`src/rtl/pulse_stretcher.sv`:
```
// Stretches single-cycle event pulses into WIDTH-cycle output levels separated by GAP low cycles.
// Events arriving mid-pulse are queued in a saturating counter; dropped events set a sticky flag.
module pulse_stretcher #(
    parameter int WIDTH    = 4,
    parameter int GAP      = 2,
    parameter int PEND_MAX = 3,
    parameter int PW       = $clog2(PEND_MAX + 1)
) (
    input  logic          clk,
    input  logic          rst,
    input  logic          in,
    input  logic          clr_ovf,
    output logic          out,
    output logic          busy,
    output logic [PW-1:0] pending,
    output logic          ovf
);

    localparam int MAXC = (WIDTH > GAP) ? WIDTH : GAP;
    localparam int CW   = (MAXC > 1) ? $clog2(MAXC) : 1;

    localparam logic [CW-1:0] W_LOAD = CW'(WIDTH - 1);
    localparam logic [CW-1:0] G_LOAD = CW'(GAP - 1);
    localparam logic [PW-1:0] PMAX   = PW'(PEND_MAX);

    generate
        if (WIDTH < 1 || GAP < 1 || PEND_MAX < 1) begin : g_bad_param
            $error("pulse_stretcher: WIDTH, GAP and PEND_MAX must all be >= 1");
        end
    endgenerate

    typedef enum logic [1:0] {
        S_IDLE = 2'd0,
        S_HIGH = 2'd1,
        S_GAP  = 2'd2
    } state_t;

    state_t        state;
    logic [CW-1:0] cnt;
    logic          enq;

    // An event is queued unless it starts a pulse (IDLE) or lands on the GAP exit edge.
    assign enq = in && ((state == S_HIGH) || (state == S_GAP && cnt != '0));

    always_ff @(posedge clk) begin
        if (rst) begin
            state   <= S_IDLE;
            cnt     <= '0;
            pending <= '0;
            ovf     <= 1'b0;
        end else begin
            if (clr_ovf)
                ovf <= 1'b0;

            unique case (state)
                S_IDLE: begin
                    if (in) begin
                        state <= S_HIGH;
                        cnt   <= W_LOAD;
                    end
                end
                S_HIGH: begin
                    if (cnt != '0) begin
                        cnt <= cnt - CW'(1);
                    end else begin
                        state <= S_GAP;
                        cnt   <= G_LOAD;
                    end
                end
                S_GAP: begin
                    if (cnt != '0) begin
                        cnt <= cnt - CW'(1);
                    end else if (pending != '0) begin
                        // Dequeue; a simultaneous event refills the freed slot, so it never drops.
                        state <= S_HIGH;
                        cnt   <= W_LOAD;
                        if (!in)
                            pending <= pending - PW'(1);
                    end else if (in) begin
                        state <= S_HIGH;
                        cnt   <= W_LOAD;
                    end else begin
                        state <= S_IDLE;
                    end
                end
                default: begin
                    state <= S_IDLE;
                    cnt   <= '0;
                end
            endcase

            // Placed after the clear so a drop on the same edge wins.
            if (enq) begin
                if (pending != PMAX)
                    pending <= pending + PW'(1);
                else
                    ovf <= 1'b1;
            end
        end
    end

    assign out  = (state == S_HIGH);
    assign busy = (state != S_IDLE);

endmodule

```
`config.mk`:
```
export PLATFORM = ihp-sg13g2
export DESIGN_NAME = pulse_stretcher
export DESIGN_NICKNAME = d
export VERILOG_FILES = /design/src/rtl/pulse_stretcher.sv
export SDC_FILE = /design/constraint.sdc
export NUM_CORES = 1
export LEC_CHECK = 0
export BUFFER_PORTS_ARGS = -buffer_cell sg13g2_buf_2
export CORE_AREA = 18 18 81 84
export DETAILED_ROUTE_END_ITERATION = 8
export DIE_AREA = 0 0 99 102
export HOLD_SLACK_MARGIN = 0.12
export PLACE_DENSITY_LB_ADDON = 0.1
export SETUP_SLACK_MARGIN = 0.2
export SLEW_MARGIN = 20
export SYNTH_ARGS = -nofsm -noshare
export SYNTH_HDL_FRONTEND = slang
export SYNTH_SLANG_ARGS = --single-unit
```
`constraint.sdc`:
```
create_clock -name clk -period 0.8 [get_ports clk]
set_input_delay 0.16 -clock clk [delete_from_list [all_inputs] [get_ports clk]]
set_output_delay 0.16 -clock clk [all_outputs]
set_load 0.005 [all_outputs]
```
* Yosys cells after proc, flatten, opt, wreduce, memory -nomap -nowiden
Cells that the tools add are included.
** Storage, ports and cells
- Register bits after elaboration :: 7
- Output and inout bits :: 5
- Logic and storage cells :: 41
** Operators by class
- Add/sub/neg operators :: 3
- Equality and inequality tests :: 6
- Muxes and demuxes :: 20
- Reduce and logical (&&, ||, !) cells :: 8
** Operators by type and width (number)
- two-way mux 2 bit :: 13
- case mux 2 bit (3 select lines) :: 2
- != test 2 bit (second input constant) :: 4
- nonzero test 2 bit :: 3
- two-way mux 1 bit :: 5
- subtractor 2 x 1 -> 2 bit (second input constant) :: 2
- AND reduction 3 bit :: 1
- adder 2 x 1 -> 2 bit (second input constant) :: 1
- == test 2 x 1 -> 1 bit (second input constant) :: 1
- == test 2 bit (second input constant) :: 1
- logical AND 1 bit :: 2
- logical NOT 2 bit :: 1
- logical OR 1 bit :: 1

* Longest topological paths before layout
Gate-level depths: netlist of run 1.
- Word-level depth :: 7
- Depth in mapped cells :: 5
- Depth with buffers taken out :: 5

* Worst setup path before layout of run 1
Ideal clock, no wire load.
- Kind :: reg-to-reg
- From :: reg cnt[0]
- To :: reg pending[0]
- Library setup time :: 0.120 ns
- Arrival time :: 0.738 ns
- Data required time :: 0.680 ns
- Slack :: -0.058 ns
- Stages on the path, launching flop included :: 6
- Path buffers :: 0
- Path through :: dfrbpq_1 nor2_2 nand3b_1 a21oi_2 mux2_1 a21oi_2
** Between the ends
- Cells in the longest elaborated chain, start to end :: 5
- Elaborated cells on any way between the ends :: 8
- Classes of those cells :: 4 x mux; 4 x reduce/logical
** Ends and longest elaborated chain
- from (decl) :: RTL line 39 : logic [CW-1:0] cnt;
- from (signal assigned) :: RTL line 64 : cnt <= cnt - CW'(1);
- from (signal assigned) :: RTL line 72 : cnt <= cnt - CW'(1);
- nonzero test 2 bit * :: RTL line 43, 71
- two-way mux 2 bit or logical AND 1 bit (tied branches) :: RTL line 71, 43
- two-way mux 2 bit or logical OR 1 bit (tied branches) :: RTL line 55, 43
- two-way mux 2 bit or logical AND 1 bit (tied branches) :: RTL line 94, 43
- two-way mux 2 bit * :: RTL line 93 : if (enq) begin
- to (signal assigned) :: RTL line 78 : pending <= pending - PW'(1);
- to (signal assigned) :: RTL line 95 : pending <= pending + PW'(1);
- to (decl) :: RTL line 15 : output logic [PW-1:0] pending,
Every way passes the cells marked *; elsewhere a longest branch is shown, timed or not.
A chain may end at the register's enable or synchronous reset.

* Final worst setup path of run 1
- From :: reg cnt[0]
- To :: reg cnt[1]
** Between the ends
- Cells in the longest elaborated chain, start to end :: 3
- Elaborated cells on any way between the ends :: 5
- Classes of those cells :: 1 x add/sub; 3 x mux; 1 x reduce/logical
** Ends and longest elaborated chain
- subtractor 2 x 1 -> 2 bit or nonzero test 2 bit (tied branches)
- two-way mux 2 bit (on tied branches) :: RTL line 71, 63
- case mux 2 bit (3 select lines) * :: RTL line 55 : unique case (state)
Marks and branches as above.

==> results by stage, run 1 <==
Status:
- The flow ran to the end, but the final reports show violations.
- The final reports fail on negative setup slack.

Timing:
- After layout, the worst path uses 106% of the clock period.
- The max-fanout violation count was 0.
- The final hold violation count came to 0.
- The max-slew violation count was 0.
- The number of endpoints failing setup at the final stage is 5.
- For the final database, setup skew stands at 5.21 ps.
- The final worst slack is -46.8 ps.
- Setup repair after global routing could not meet its margin everywhere.
- The tightest hold path in the finished design has a slack of 188 ps.
- The post-layout minimum cycle time is 847 ps.
- Derived from the worst setup path, the maximum achievable clock frequency is 1180 MHz.
- At the pin with the least slew margin, the transition time is 121 ps.
- The worst pin sits at a relative slew slack of 95.2%.

Worst hold path:
- The endpoint of the worst hold-timing path is pending[1].
- The worst hold path startpoint is rst.
- The worst hold path was traced through 2 stages.
- The class of the worst hold path is input pin to flip-flop.

Power and ir drop:
- The largest voltage drop on the vdd net is 6110 uV.
- Total power for the finished layout comes to 0.964 mW.
- For this design the static power due to leakage is 178 nW.
- The power density of the placed cells is 787 nW/um^2.

Synth:
- The cell area that synthesis handed to floorplanning was 737 um^2.
- The Yosys warning count is 1.
- By area the synthesized netlist is led by sg13g2_dfrbpq_1 (47%), sg13g2_a21oi_1 (7.4%), sg13g2_nand2_1 (5.9%).
- Among all cell types in the netlist, the one instantiated most often is sg13g2_dfrbpq_1.
- The sequential-to-total area share from yosys stat is 46.6%.
- The dominant cell type by area after synthesis is sg13g2_dfrbpq_1.
- Synthesis produced 50 cells.
- The dominant combinational cell family by area after synthesis is simple AND/OR/NAND/NOR gates.
- The xor/xnor cell area share of the yosys netlist is 1.97%.
- Summed over its instances, the top area cell type makes up 46.6% of the synthesized netlist area.
- The primary flip-flop cell chosen by synthesis mapping is sg13g2_dfrbpq_1.
- Multiplexer cells account for 2.46% of the synthesized area.
- The synthesized design contains 7 register bits.
- In this run, distinct cell masters in the synthesized netlist total 20.
- By count the netlist is led by sg13g2_dfrbpq_1 (7), sg13g2_a21oi_1 (6), sg13g2_nand2_1 (6), sg13g2_inv_1 (5).
- Of the total synthesized cell area, the portion taken by AND, OR, NAND and NOR gates is 24.6%.
- The share of the synthesized area in compound gates (AO/OA/AOI/OAI) is 18.7%.
- Each instance of the synthesized netlist takes up on average 14.7 um^2.

Worst setup path:
- The required time reported for the critical path endpoint is 830 ps.
- The category of the most critical setup path is flip-flop to flip-flop.
- The worst register-to-register path has a depth of 6.
- The startpoint type of the worst setup path is a flip-flop.
- STA puts the critical path data arrival time at 880 ps.
- For flop-to-flop paths, the worst setup slack is -50 ps.
- STA classifies the critical path endpoint as a flip-flop.
- The peak fanout along the critical path is 3.
- The capture instance of the worst register-to-register path is cnt[1].
- The worst register-to-register path begins at cnt[0].

Global routing:
- The number of antenna violations at the first check in global routing was 0.
- For this run the aggregate overflow at the end of global routing stands at 0.
- The number of global-route vias before repair is 470.
- The total global-route track usage is 2.53%.
- The pin count of the biggest net entering global routing is 8.
- The first global-routing pass estimated 2730 um of wire.

Drt:
- The detailed-routing iteration count for the pre-antenna-repair pass is 3.
- The routed design has 1630 um of wire.
- The wire length on Metal2 is 1060 um.
- Dividing the detail-routed wire length by the instance count gives 17.0 um.
- The number of nets still failing antenna checks after routing is 0.
- For this block, the via count after detailed routing is 427.
- The via density per instance is 4.45.
- The number of violations reported at the end of detailed-routing iteration 0 is 21.
- The length of routed Metal3 wiring is 570 um.
- The remaining routing DRC violations is 0.
- In the detailed route, the total length drawn on Metal4 is 0 um.

Floorplanning:
- The effective utilization at floorplan is 18.4%.
- Across the placement rows, the number of tap cells is 0.
- The floorplan die width is 99 um.
- For this design the top-level I/O count stands at 9.
- The die outline area is 10,100 um^2.
- The floorplan step set the die height to 102 um.
- Row generation in the floorplan step produced 17 rows.
- The core region is 4010 um^2.

CTS:
- The clock passes through at most 2 buffers.
- The latest clock arrival within the worst-skew pair is 150 ps.
- The quantity of hold-fixing buffers added after cts is 0.
- TritonCTS built the clock tree.
- In this run the number of H-tree levels came out at 1.
- The clock input transition at the sequential cells of the worst setup and hold paths is 50 ps.
- The root cell of the clock tree is sg13g2_buf_2.
- The number of clock buffers added by TritonCTS is 3.
- The total clock sinks is 7.

Finish:
- After the flow finishes, the layout carries non-filler instances totaling 96.
- After the last flow step, the layout net total stands at 101.
- The share of cells above drive strength 1 is 37.5%.
- From synthesis to final layout, the design area changed by 66.3%.
- 0 antenna diodes ended up in the layout.

Job:
- The number of maximum-capacitance violations is 0.

Placed design:
- The congestion estimate from routability-driven global placement came to 0.440.
- The minimum setup slack after placement is -81.0 ps.
- Counting tap cells, the placed design contains a total of 81 instances.
- Buffers placed on the I/O ports in this run total 8.
- Detailed placement ended at an HPWL of 1200 um.
-- worst max-delay path, stage by stage (launching register included) --
cell and delay [ps]:
sg13g2_dfrbpq_2 200, sg13g2_buf_1 60, sg13g2_nand2b_1 110, sg13g2_nor3_2 110, sg13g2_a21oi_1 60, sg13g2_o21ai_1 90
sg13g2_nor2b_1 100
-- flip-flops by register name, indices dropped and copies added (netlist names) --
name,flops
cnt,2
pending,2
state,2
ovf,1
-- cell usage in the layout (no fill, tap or decap), drive strengths merged --
cell type | Yosys | final
o21ai | 2 | 2
tiehi | 1 | 7
or2 | 2 | 2
nor3 | 3 | 3
nor2b | 1 | 1
xnor2 | 1 | 1
nand3 | 2 | 2
a22oi | 2 | 2
nand3b | 1 | 1
nor2 | 3 | 3
nand2 | 6 | 6
nand2b | 3 | 3
mux2 | 1 | 1
buf | 0 | 39
inv | 6 | 7
dfrbpq | 7 | 7
a221oi | 1 | 1
a21oi | 8 | 8
-- timing repair --
item,in CTS,in global routing
hold endpoints to repair,0,0
gates resized for setup,15,3
setup buffers,8,3
endpoints found under the setup margin,11,12
pin swaps,1,3
-- stage by stage --
| step | util, % | cell area (um^2) | setup TNS, ps |
|---|---|---|---|
| floorplan | - | 800 | -13.3 |
| global placement | 24.9 | 998 | -148 |
| detailed placement | 24.9 | 998 | -155 |
| CTS | 29.6 | 1190 | -134 |
| global route | 30.5 | 1220 | -660 |
| finish | 30.5 | 1220 | -138 |
-- worst max-delay path by stage --
stage,start,end,slack [ps],cells past startpoint
after floorplan,cnt[1],pending[0],-10,5
after global routing,cnt[0],ovf,-110,6
after detailed placement,in,pending[0],-80,6
after global placement,in,pending[0],-90,6
final,cnt[0],cnt[1],-50,6
after CTS,state[0],out,-50,5
-- final cells by class --
class / instances / area [um^2]
inverters: 6 / 38.1
multi-input cells: 36 / 383
repair buffers: 36 / 367
clock buffers: 3 / 27.2
tie cells: 7 / 50.8
clock inverters: 1 / 5.44
fillers: 288 / 2790
flip-flops and latches: 7 / 354
-- cells by family (layout without fill, tap and decap cells) --
family	after synthesis	after routing
compound gates	13	13
xor+xnor	1	1
buf+inv	6	46
flops	7	7
mux	1	1
other cells	1	7
simple gates	21	21
-- layer usage --
metal	vias up	track usage, %	share of wire (%)
Metal4	0	0	0
Metal5	-	0	0
Metal1	261	-	-
Metal2	166	6.86	65
Metal3	0	3.60	35
-- report_power, final --
group / internal, mW / switching, mW
Combinational: 0.152 / 0.111
Clock: 0.0778 / 0.0829
Sequential: 0.522 / 0.0187
Power figures use the tool's default switching activity.
==> run 2: changes to the inputs <==
--- a/config.mk
+++ b/config.mk
@@ -5,7 +5,7 @@
 export SDC_FILE = /design/constraint.sdc
 export NUM_CORES = 1
 export LEC_CHECK = 0
-export BUFFER_PORTS_ARGS = -buffer_cell sg13g2_buf_2
+export BUFFER_PORTS_ARGS = -buffer_cell sg13g2_buf_4
 export CORE_AREA = 18 18 81 84
 export DETAILED_ROUTE_END_ITERATION = 8
 export DIE_AREA = 0 0 99 102
==> run 2 against run 1 <==
Against the previous run:
- the flow still finishes with violations (negative setup slack)
- critical path depth shrank 1
- utilization is 1.6 points higher
- non-clock buffer count increased by 2
- critical endpoint is now pending[0]
- largest power group unchanged
==> results by stage, run 2 (same netlist as run 1, synthesis figures left out) <==
Drt:
- The number of violations reported at the end of detailed-routing iteration 0 is 70 (+230%).
- The wire length after detailed routing is 1730 um (+6.0%).
- The total via count in the routed design is 452 (+5.9%).
- The remaining routing DRC violations was 0 (unchanged).
- The number of nets still failing antenna checks after routing is 0 (unchanged).
- The detailed-route wire length per cell is 17.6 um (+3.8%).
- The via density per instance came to 4.61 (+3.7%).
- The detailed-routing iteration count for the pre-antenna-repair pass came to 4 (+1).

Timing:
- The smallest hold slack was 154 ps (-33.6 ps).
- The part of the cycle the worst path needs is 105% (-1.1 points).
- The final hold violation count is 0 (unchanged).
- The actual slew at the worst max-slew pin came to 147 ps (+25.2 ps).
- The maximum operating frequency is 1190 MHz (+1.1%).
- The max-slew violation count is 0 (unchanged).
- The headroom to the max-slew limit is 94.2% (-1.0 points).
- The worst-case clock skew is 1.76 ps (-3.45 ps).
- The max-fanout violation count was 0 (unchanged).
- The post-layout minimum cycle time is 838 ps (-9.06 ps).
- Setup repair after global routing could not meet its margin everywhere.
- The number of endpoints failing setup at the final stage is 4 (-1).
- The sum of negative setup slack is -72.6 ps (+65.5 ps).
- The final worst slack is -37.8 ps (+9.06 ps).

Worst setup path:
- The most numerous cell on the critical path is sg13g2_a21oi_2.
- The peak fanout along the critical path is 4 (+1).
- The number of buffer and inverter stages on the critical path is 1 (unchanged).
- The startpoint identified for the worst register-to-register timing path is state[0].
- The slack of the worst reg-to-reg path is -40 ps (about the same).
- The worst setup path is launched from a flip-flop.
- The required time reported for the critical path endpoint was 840 ps (about the same).
- The logic depth of the worst register-to-register path is 5 (-1).
- The dominant delay contributor by cell family on the critical path is flip-flops.
- The category of the most critical setup path is flip-flop to flip-flop.
- The critical path goes through inv_4 -> nand3b_1 -> a21oi_2 -> mux2_1 -> a21oi_2.
- The slowest stage of the critical path is the sg13g2_dfrbpq_2 cell.
- The endpoint type of the worst setup path is a flip-flop.
- The capture instance of the worst register-to-register path is pending[0].
- The largest incremental delay on the critical path is 220 ps (+20 ps).
- The data arrival at the endpoint of the critical path is 880 ps (about the same).

Global routing:
- The final global-route overflow total is 0 (unchanged).
- The number of antenna violations at the first check in global routing is 0 (unchanged).
- The number of global-route vias before repair is 440 (-6.4%).
- The total global-route track usage is 2.43% (-0.10 points).
- The global-route wire length before repair is 2600 um (-4.7%).
- The pin count of the biggest net entering global routing is 8 (unchanged).

CTS:
- The number of buffers created by CTS is 3 (unchanged).
- The clock input transition at the sequential cells of the worst setup and hold paths is 50 ps (about the same).
- The total clock sinks came to 7 (unchanged).
- The buffer depth of the longest clock path is 2 (unchanged).
- The latest clock arrival within the worst-skew pair is 150 ps (about the same).
- The CTS H-tree depth was 1 (unchanged).
- TritonCTS built the clock tree.
- The tree is rooted in a sg13g2_buf_2.

Placed design:
- The minimum setup slack after placement came to -43.0 ps (+38.0 ps).
- The HPWL reported at the end of detailed placement is 1190 um (-1.1%).
- The placer's final routability congestion estimate came to 0.440 (unchanged).
- The count of buffers inserted at the top-level ports is 8 (unchanged).

Job:
- The number of maximum-capacitance violations is 0 (unchanged).

Status:
- The run finished, with violations left.
- The checks that failed: negative setup slack.

Worst hold path:
- The worst hold path terminates at pending[0].
- The worst hold path startpoint is rst.
- The class of the worst hold path is input pin to flip-flop.
- The depth of the worst hold-timing path came to 2 (unchanged).

Floorplanning:
- The number of I/O pins is 9 (unchanged).
- The number of standard-cell rows in the floorplan is 17 (unchanged).
- The die extent in y is 102 um (unchanged).
- The effective utilization at floorplan is 18.4% (unchanged).
- The die outline area is 10,100 um^2 (unchanged).
- The floorplan die width is 99 um (unchanged).
- The placeable core region is 4010 um^2 (unchanged).
- The well tap count came to 0 (unchanged).

Finish:
- The most common cell after layout, fill and taps aside is sg13g2_buf_1.
- The diode insertion count for antenna repair was 0 (unchanged).
- The largest registers in the layout are cnt: 2 flops, pending: 2 flops, state: 2 flops.
- Leaving out fill and tap cells, the most frequent cells in the layout are sg13g2_buf_1 (21), sg13g2_buf_2 (9), sg13g2_dfrbpq_2 (7), sg13g2_tiehi (7), sg13g2_buf_8 (7).
- The share of cells above drive strength 1 is 37.8% (+0.26 points).
- Compared with the post-synthesis result, the final layout area differs by 75.1%.
- The final layout net count is 103 (+2.0%).

Power and ir drop:
- The power density of the placed cells is 775 nW/um^2 (-1.6%).
- The largest voltage drop on the vdd net is 3460 uV (-43%).
- The leakage power is 177 nW (-0.81%).
==> run 2: cell type report <==
class	count	area, um^2
flip-flops and latches	7	356
clock buffers	3	27.2
clock inverters	1	5.44
inverters	6	45.4
multi-input cells	36	376
repair buffers	38	430
tie cells	7	50.8
fillers	282	2720
==> run 2: what timing repair did <==
item | 4_1_cts | 5_1_grt
hold endpoints to repair | 0 | 0
hold buffers | 0 | 0
resized for setup | 15 | 8
setup buffers | 10 | 1
pin swaps | 7 | 1
setup endpoints to repair | 12 | 12
==> run 2: worst max path at each step <==
stage / endpoint / depth (start not counted) / slack, ps / startpoint
6_report: pending[0] / 5 / -40 / state[0]
5_1_grt: pending[0] / 5 / -110 / cnt[0]
4_1_cts: pending[0] / 5 / -30 / cnt[0]
3_5_place_dp: pending[0] / 5 / -40 / state[1]
3_3_place_gp: pending[0] / 6 / -70 / in
2_1_floorplan: pending[0] / 5 / -10 / cnt[1]
==> run 2: where the power goes <==
part	switching (mW)	total, mW	internal [mW]
Sequential	0.0214	0.543	0.522
Combinational	0.115	0.289	0.173
Clock	0.0900	0.168	0.0780
==> run 2: metal layers <==
metal | vias to the layer above | part of all wire [%] | routed length (um) | track usage (%)
Metal5 | - | 0 | 0 | 0
Metal4 | 0 | 2.2 | 38 | 0
Metal3 | 5 | 36 | 615 | 2.94
Metal1 | 264 | - | - | -
Metal2 | 183 | 62 | 1070 | 7.24
==> run 2: worst reg2reg max path, stage by stage (launching register included) <==
cell and delay (ps):
sg13g2_dfrbpq_2 220, sg13g2_inv_4 40, sg13g2_nand3b_1 120, sg13g2_a21oi_2 100, sg13g2_mux2_1 180, sg13g2_a21oi_2 60
==> run 2: per-stage QoR <==
| stage | util [%] | area (um^2) | total power [mW] | instances |
|---|---|---|---|---|
| 6_report | 32.2 | 1290 | 1.00 | 98 |
| 5_1_grt | 32.2 | 1290 | 1.07 | 98 |
| 4_1_cts | 31.0 | 1240 | 0.977 | 97 |
| 3_5_place_dp | 26.4 | 1060 | 0.759 | 83 |
| 3_3_place_gp | 26.4 | 1060 | 0.767 | 83 |
| 2_1_floorplan | - | 800 | 0.653 | 56 |
==> run 3: changes to the inputs <==
--- a/config.mk
+++ b/config.mk
@@ -5,6 +5,7 @@
 export SDC_FILE = /design/constraint.sdc
 export NUM_CORES = 1
 export LEC_CHECK = 0
+export ABC_AREA = 1
 export BUFFER_PORTS_ARGS = -buffer_cell sg13g2_buf_4
 export CORE_AREA = 18 18 81 84
 export DETAILED_ROUTE_END_ITERATION = 8
==> run 3 against run 2 <==
Against the previous run:
- the run still ends with negative setup slack unresolved
- sequential power is 1% higher
- non-clock buffer count shrank 5
- clock skew about the same
- global-route usage is 0.41 points higher
- sequential cell count unchanged
- critical endpoint is now pending[1]
- total power increased by 9.7%
- sequential share of layout area fell by 2.2 points
- design area is 7.6% higher
- cell count up 7.1%
- highest routed layer unchanged
- combinational power is 33% higher
- hold slack lost 3.5 ps
==> results by stage, run 3 <==
Drt:
- The number of violations reported at the end of detailed-routing iteration 0 came to 28 (-60%).
- The remaining routing DRC violations is 0 (unchanged).
- The Metal4 wire length is 60 um (+58%).
- The total via count in the routed design is 490 (+8.4%).
- The number of nets still failing antenna checks after routing is 0 (unchanged).
- The wire length on Metal2 is 941 um (-12%).
- The detailed-route wire length per cell is 17.4 um (-1.0%).
- The detailed-routing iteration count for the pre-antenna-repair pass was 3 (-1).
- The wire length after detailed routing is 1830 um (+6.0%).
- The via density per instance was 4.67 (+1.2%).
- The length of routed Metal3 wiring is 827 um (+34%).

Synth:
- The xor/xnor cell area share of the yosys netlist is 0% (-2.0 points).
- The count of unique library cells instantiated by Yosys was 15 (-25%).
- The share of the synthesized area in compound gates (AO/OA/AOI/OAI) was 17.3% (-1.4 points).
- In the post-synthesis netlist, the biggest area contributors are sg13g2_dfrbpq_1 (43%), sg13g2_a21oi_1 (13%), sg13g2_nand2_1 (10%).
- The primary flip-flop cell chosen by synthesis mapping is sg13g2_dfrbpq_1.
- The Yosys warning count is 1 (unchanged).
- Of all cell types, the one taking the most synthesized area is sg13g2_dfrbpq_1.
- The area share of the largest cell type after synthesis came to 43.1% (-3.5 points).
- After synthesis, the largest family of logic cells by area is simple AND/OR/NAND/NOR gates.
- The number of synthesized register bits is 7 (unchanged).
- Sorting the synthesized cells by how often they occur yields sg13g2_a21oi_1 (11), sg13g2_nand2_1 (11), sg13g2_inv_1 (8), sg13g2_dfrbpq_1 (7), sg13g2_nor2_1 (7).
- The sequential-to-total area share from yosys stat was 43.1% (-3.5 points).
- The post-synth design cell area is 797 um^2 (+8.1%).
- The cell count after synthesis is 62 (+24%).
- The post-synthesis area per instance is 12.8 um^2 (-13%).
- The multiplexer share of the synthesized area is 0% (-2.5 points).
- The area share of and/or/nand/nor cells after synthesis is 30.5% (+5.9 points).

Timing:
- The number of endpoints failing setup at the final stage is 3 (-1).
- The smallest hold slack is 151 ps (-3.54 ps).
- The maximum operating frequency is 1190 MHz (-0.44%).
- The sum of negative setup slack was -98.2 ps (-25.7 ps).
- The final hold violation count is 0 (unchanged).
- The post-layout minimum cycle time came to 841 ps (+3.72 ps).
- The worst-case clock skew is 2.17 ps (+0.411 ps).
- The max-fanout violation count was 0 (unchanged).
- The actual slew at the worst max-slew pin is 141 ps (-5.71 ps).
- The part of the cycle the worst path needs came to 105% (+0.46 points).
- Setup repair after global routing could not meet its margin everywhere.
- The final worst slack was -41.5 ps (-3.72 ps).
- The max-slew violation count came to 0 (unchanged).
- The headroom to the max-slew limit is 94.4% (+0.23 points).

Global routing:
- The number of antenna violations at the first check in global routing is 0 (unchanged).
- The total global-route track usage is 2.84% (+0.41 points).
- The global-route wire length before repair is 2940 um (+13%).
- The final global-route overflow total was 0 (unchanged).
- The pin count of the biggest net entering global routing came to 6 (-2).
- The number of global-route vias before repair was 499 (+13%).

Worst setup path:
- The critical-path cell with the highest stage delay is sg13g2_dfrbpq_2.
- The number of buffer and inverter stages on the critical path was 2 (+1).
- The cell that appears most often on the critical path is sg13g2_a21oi_2.
- In this run the critical register-to-register path is launched from state[0].
- The logic depth of the worst register-to-register path was 6 (+1).
- The required time reported for the critical path endpoint was 840 ps (about the same).
- The slack of the worst reg-to-reg path was -40 ps (about the same).
- The peak fanout along the critical path is 3 (-1).
- The origin of the worst setup path is state[0].
- The critical path goes through buf_2 -> nor2_2 -> nand3_1 -> buf_1 -> a21oi_2 -> a21oi_2.
- The category of the most critical setup path is flip-flop to flip-flop.
- The dominant delay contributor by cell family on the critical path is simple AND/OR/NAND/NOR gates.
- The endpoint type of the worst setup path is a flip-flop.
- The last element of the critical path is pending[1].
- The largest incremental delay on the critical path is 200 ps (-20 ps).
- The number of gates on the worst path with buffers counted is 6 (+1).
- The data arrival at the endpoint of the critical path is 880 ps (about the same).
- The worst register-to-register path ends at pending[1].
- The startpoint type of the worst setup path is a flip-flop.

Placed design:
- The cell area after placement was 1020 um^2 (-3.3%).
- The placed cell count is 83 (unchanged).
- The HPWL reported at the end of detailed placement is 1390 um (+17%).
- The count of buffers inserted at the top-level ports came to 8 (unchanged).
- The placer's final routability congestion estimate came to 0.475 (+8.0%).

Finish:
- In the layout the commonest cells are sg13g2_buf_1 (16), sg13g2_buf_8 (11).
- The final instance area is 1390 um^2 (+7.6%).
- The share of cells above drive strength 1 is 45.7% (+8.0 points).
- The final instance count without filler cells is 105 (+7.1%).
- The area growth from synthesis to layout is 74.3%.
- The final layout net count is 110 (+6.8%).
- The most common cell after layout, fill and taps aside is sg13g2_buf_1.
- The largest registers in the layout are cnt: 2 flops, pending: 2 flops, state: 2 flops.
- The diode insertion count for antenna repair is 0 (unchanged).

CTS:
- The buffer depth of the longest clock path came to 2 (unchanged).
- The clock tree from TritonCTS is built.
- Clock tree synthesis selected as its root buffer the cell sg13g2_buf_2.
- The number of buffers created by CTS is 3 (unchanged).
- The quantity of hold-fixing buffers added after cts is 0 (unchanged).
- The CTS H-tree depth is 1 (unchanged).
- The latest clock arrival within the worst-skew pair was 150 ps (about the same).
- The clock input transition at the sequential cells of the worst setup and hold paths is 50 ps (about the same).
- The total clock sinks is 7 (unchanged).

Floorplanning:
- The floorplan die width is 99 um (unchanged).
- The die extent in y is 102 um (unchanged).
- The number of standard-cell rows in the floorplan is 17 (unchanged).
- The number of I/O pins was 9 (unchanged).
- The well tap count is 0 (unchanged).
- The placeable core region is 4010 um^2 (unchanged).
- The effective utilization at floorplan was 19.9% (+1.5 points).
- The die outline area is 10,100 um^2 (unchanged).

Power and ir drop:
- The largest voltage drop on the vdd net is 9590 uV (+180%).
- The fraction of power consumed by the clock network came to 14.9% (-1.9 points).
- The switching power is 0.277 mW (+22%).
- The sequential group share of total power was 50.1% (-4.2 points).
- The leakage power is 173 nW (-2.3%).
- The fraction of power spent switching nets is 25.3% (+2.6 points).
- The internal power of the cells was 0.819 mW (+6.0%).
- The power density of the placed cells is 790 nW/um^2 (+2.0%).
- The logic gate share of total power was 35.0% (+6.1 points).

Worst hold path:
- The path class of the tightest hold or removal check is input pin to flip-flop.

Status:
- The run finished, with violations left.
- The checks that failed: negative setup slack.

Job:
- The number of maximum-capacitance violations is 0 (unchanged).
run 3: power by group through the flow:
stage | Combinational [mW] | Sequential (mW) | Clock [mW]
after floorplan | 0.130 | 0.553 | 0
after global placement | 0.224 | 0.555 | 0
after detailed placement | 0.220 | 0.556 | 0
after CTS | 0.293 | 0.549 | 0.173
after global routing | 0.423 | 0.553 | 0.188
final | 0.384 | 0.550 | 0.164
run 3: kinds of logic (layout without fill, tap and decap cells):
logic type	Yosys count	after routing
compound gates	15	15
buf+inv	10	47
other cells	1	7
simple gates	29	29
flops	7	7
run 3: timing repair:
item / in CTS / in global routing
resized for setup: 16 / 17
setup buffers: 7 / 11
pin swaps: 3 / 8
setup endpoints to repair: 12 / 12
run 3: final cells by class:
class / instances / area (um^2)
fillers: 278 / 2620
repair buffers: 33 / 446
multi-input cells: 44 / 437
flip-flops and latches: 7 / 352
inverters: 10 / 68.9
tie cells: 7 / 50.8
clock buffers: 3 / 27.2
clock inverters: 1 / 5.44
run 3: metal layers:
layer | track usage (%) | share of wire (%)
Metal2 | 6.58 | 51
Metal3 | 4.68 | 45
Metal4 | 0.282 | 3.3
Metal5 | 0 | 0
run 3: stage by stage:
| step | total power [mW] | setup slack, ps | utilization (%) |
|---|---|---|---|
| 6_report | 1.10 | -41.5 | 34.6 |
| 5_1_grt | 1.16 | -124 | 34.6 |
| 4_1_cts | 1.01 | -38.1 | 30.1 |
| 3_5_place_dp | 0.775 | -14.5 | 25.5 |
| 3_3_place_gp | 0.779 | -8.86 | 25.5 |
| 2_1_floorplan | 0.682 | 74.8 | - |
run 3: worst min path at each step:
| stage | startpoint | to | slack [ps] | depth (start not counted) |
|---|---|---|---|---|
| global placement | rst | state[0] | 310 | 2 |
| floorplan | rst | pending[1] | 210 | 1 |
| detailed placement | rst | state[0] | 310 | 2 |
| global route | rst | state[1] | 140 | 2 |
| CTS | rst | state[0] | 150 | 2 |
| finish | rst | state[1] | 150 | 2 |
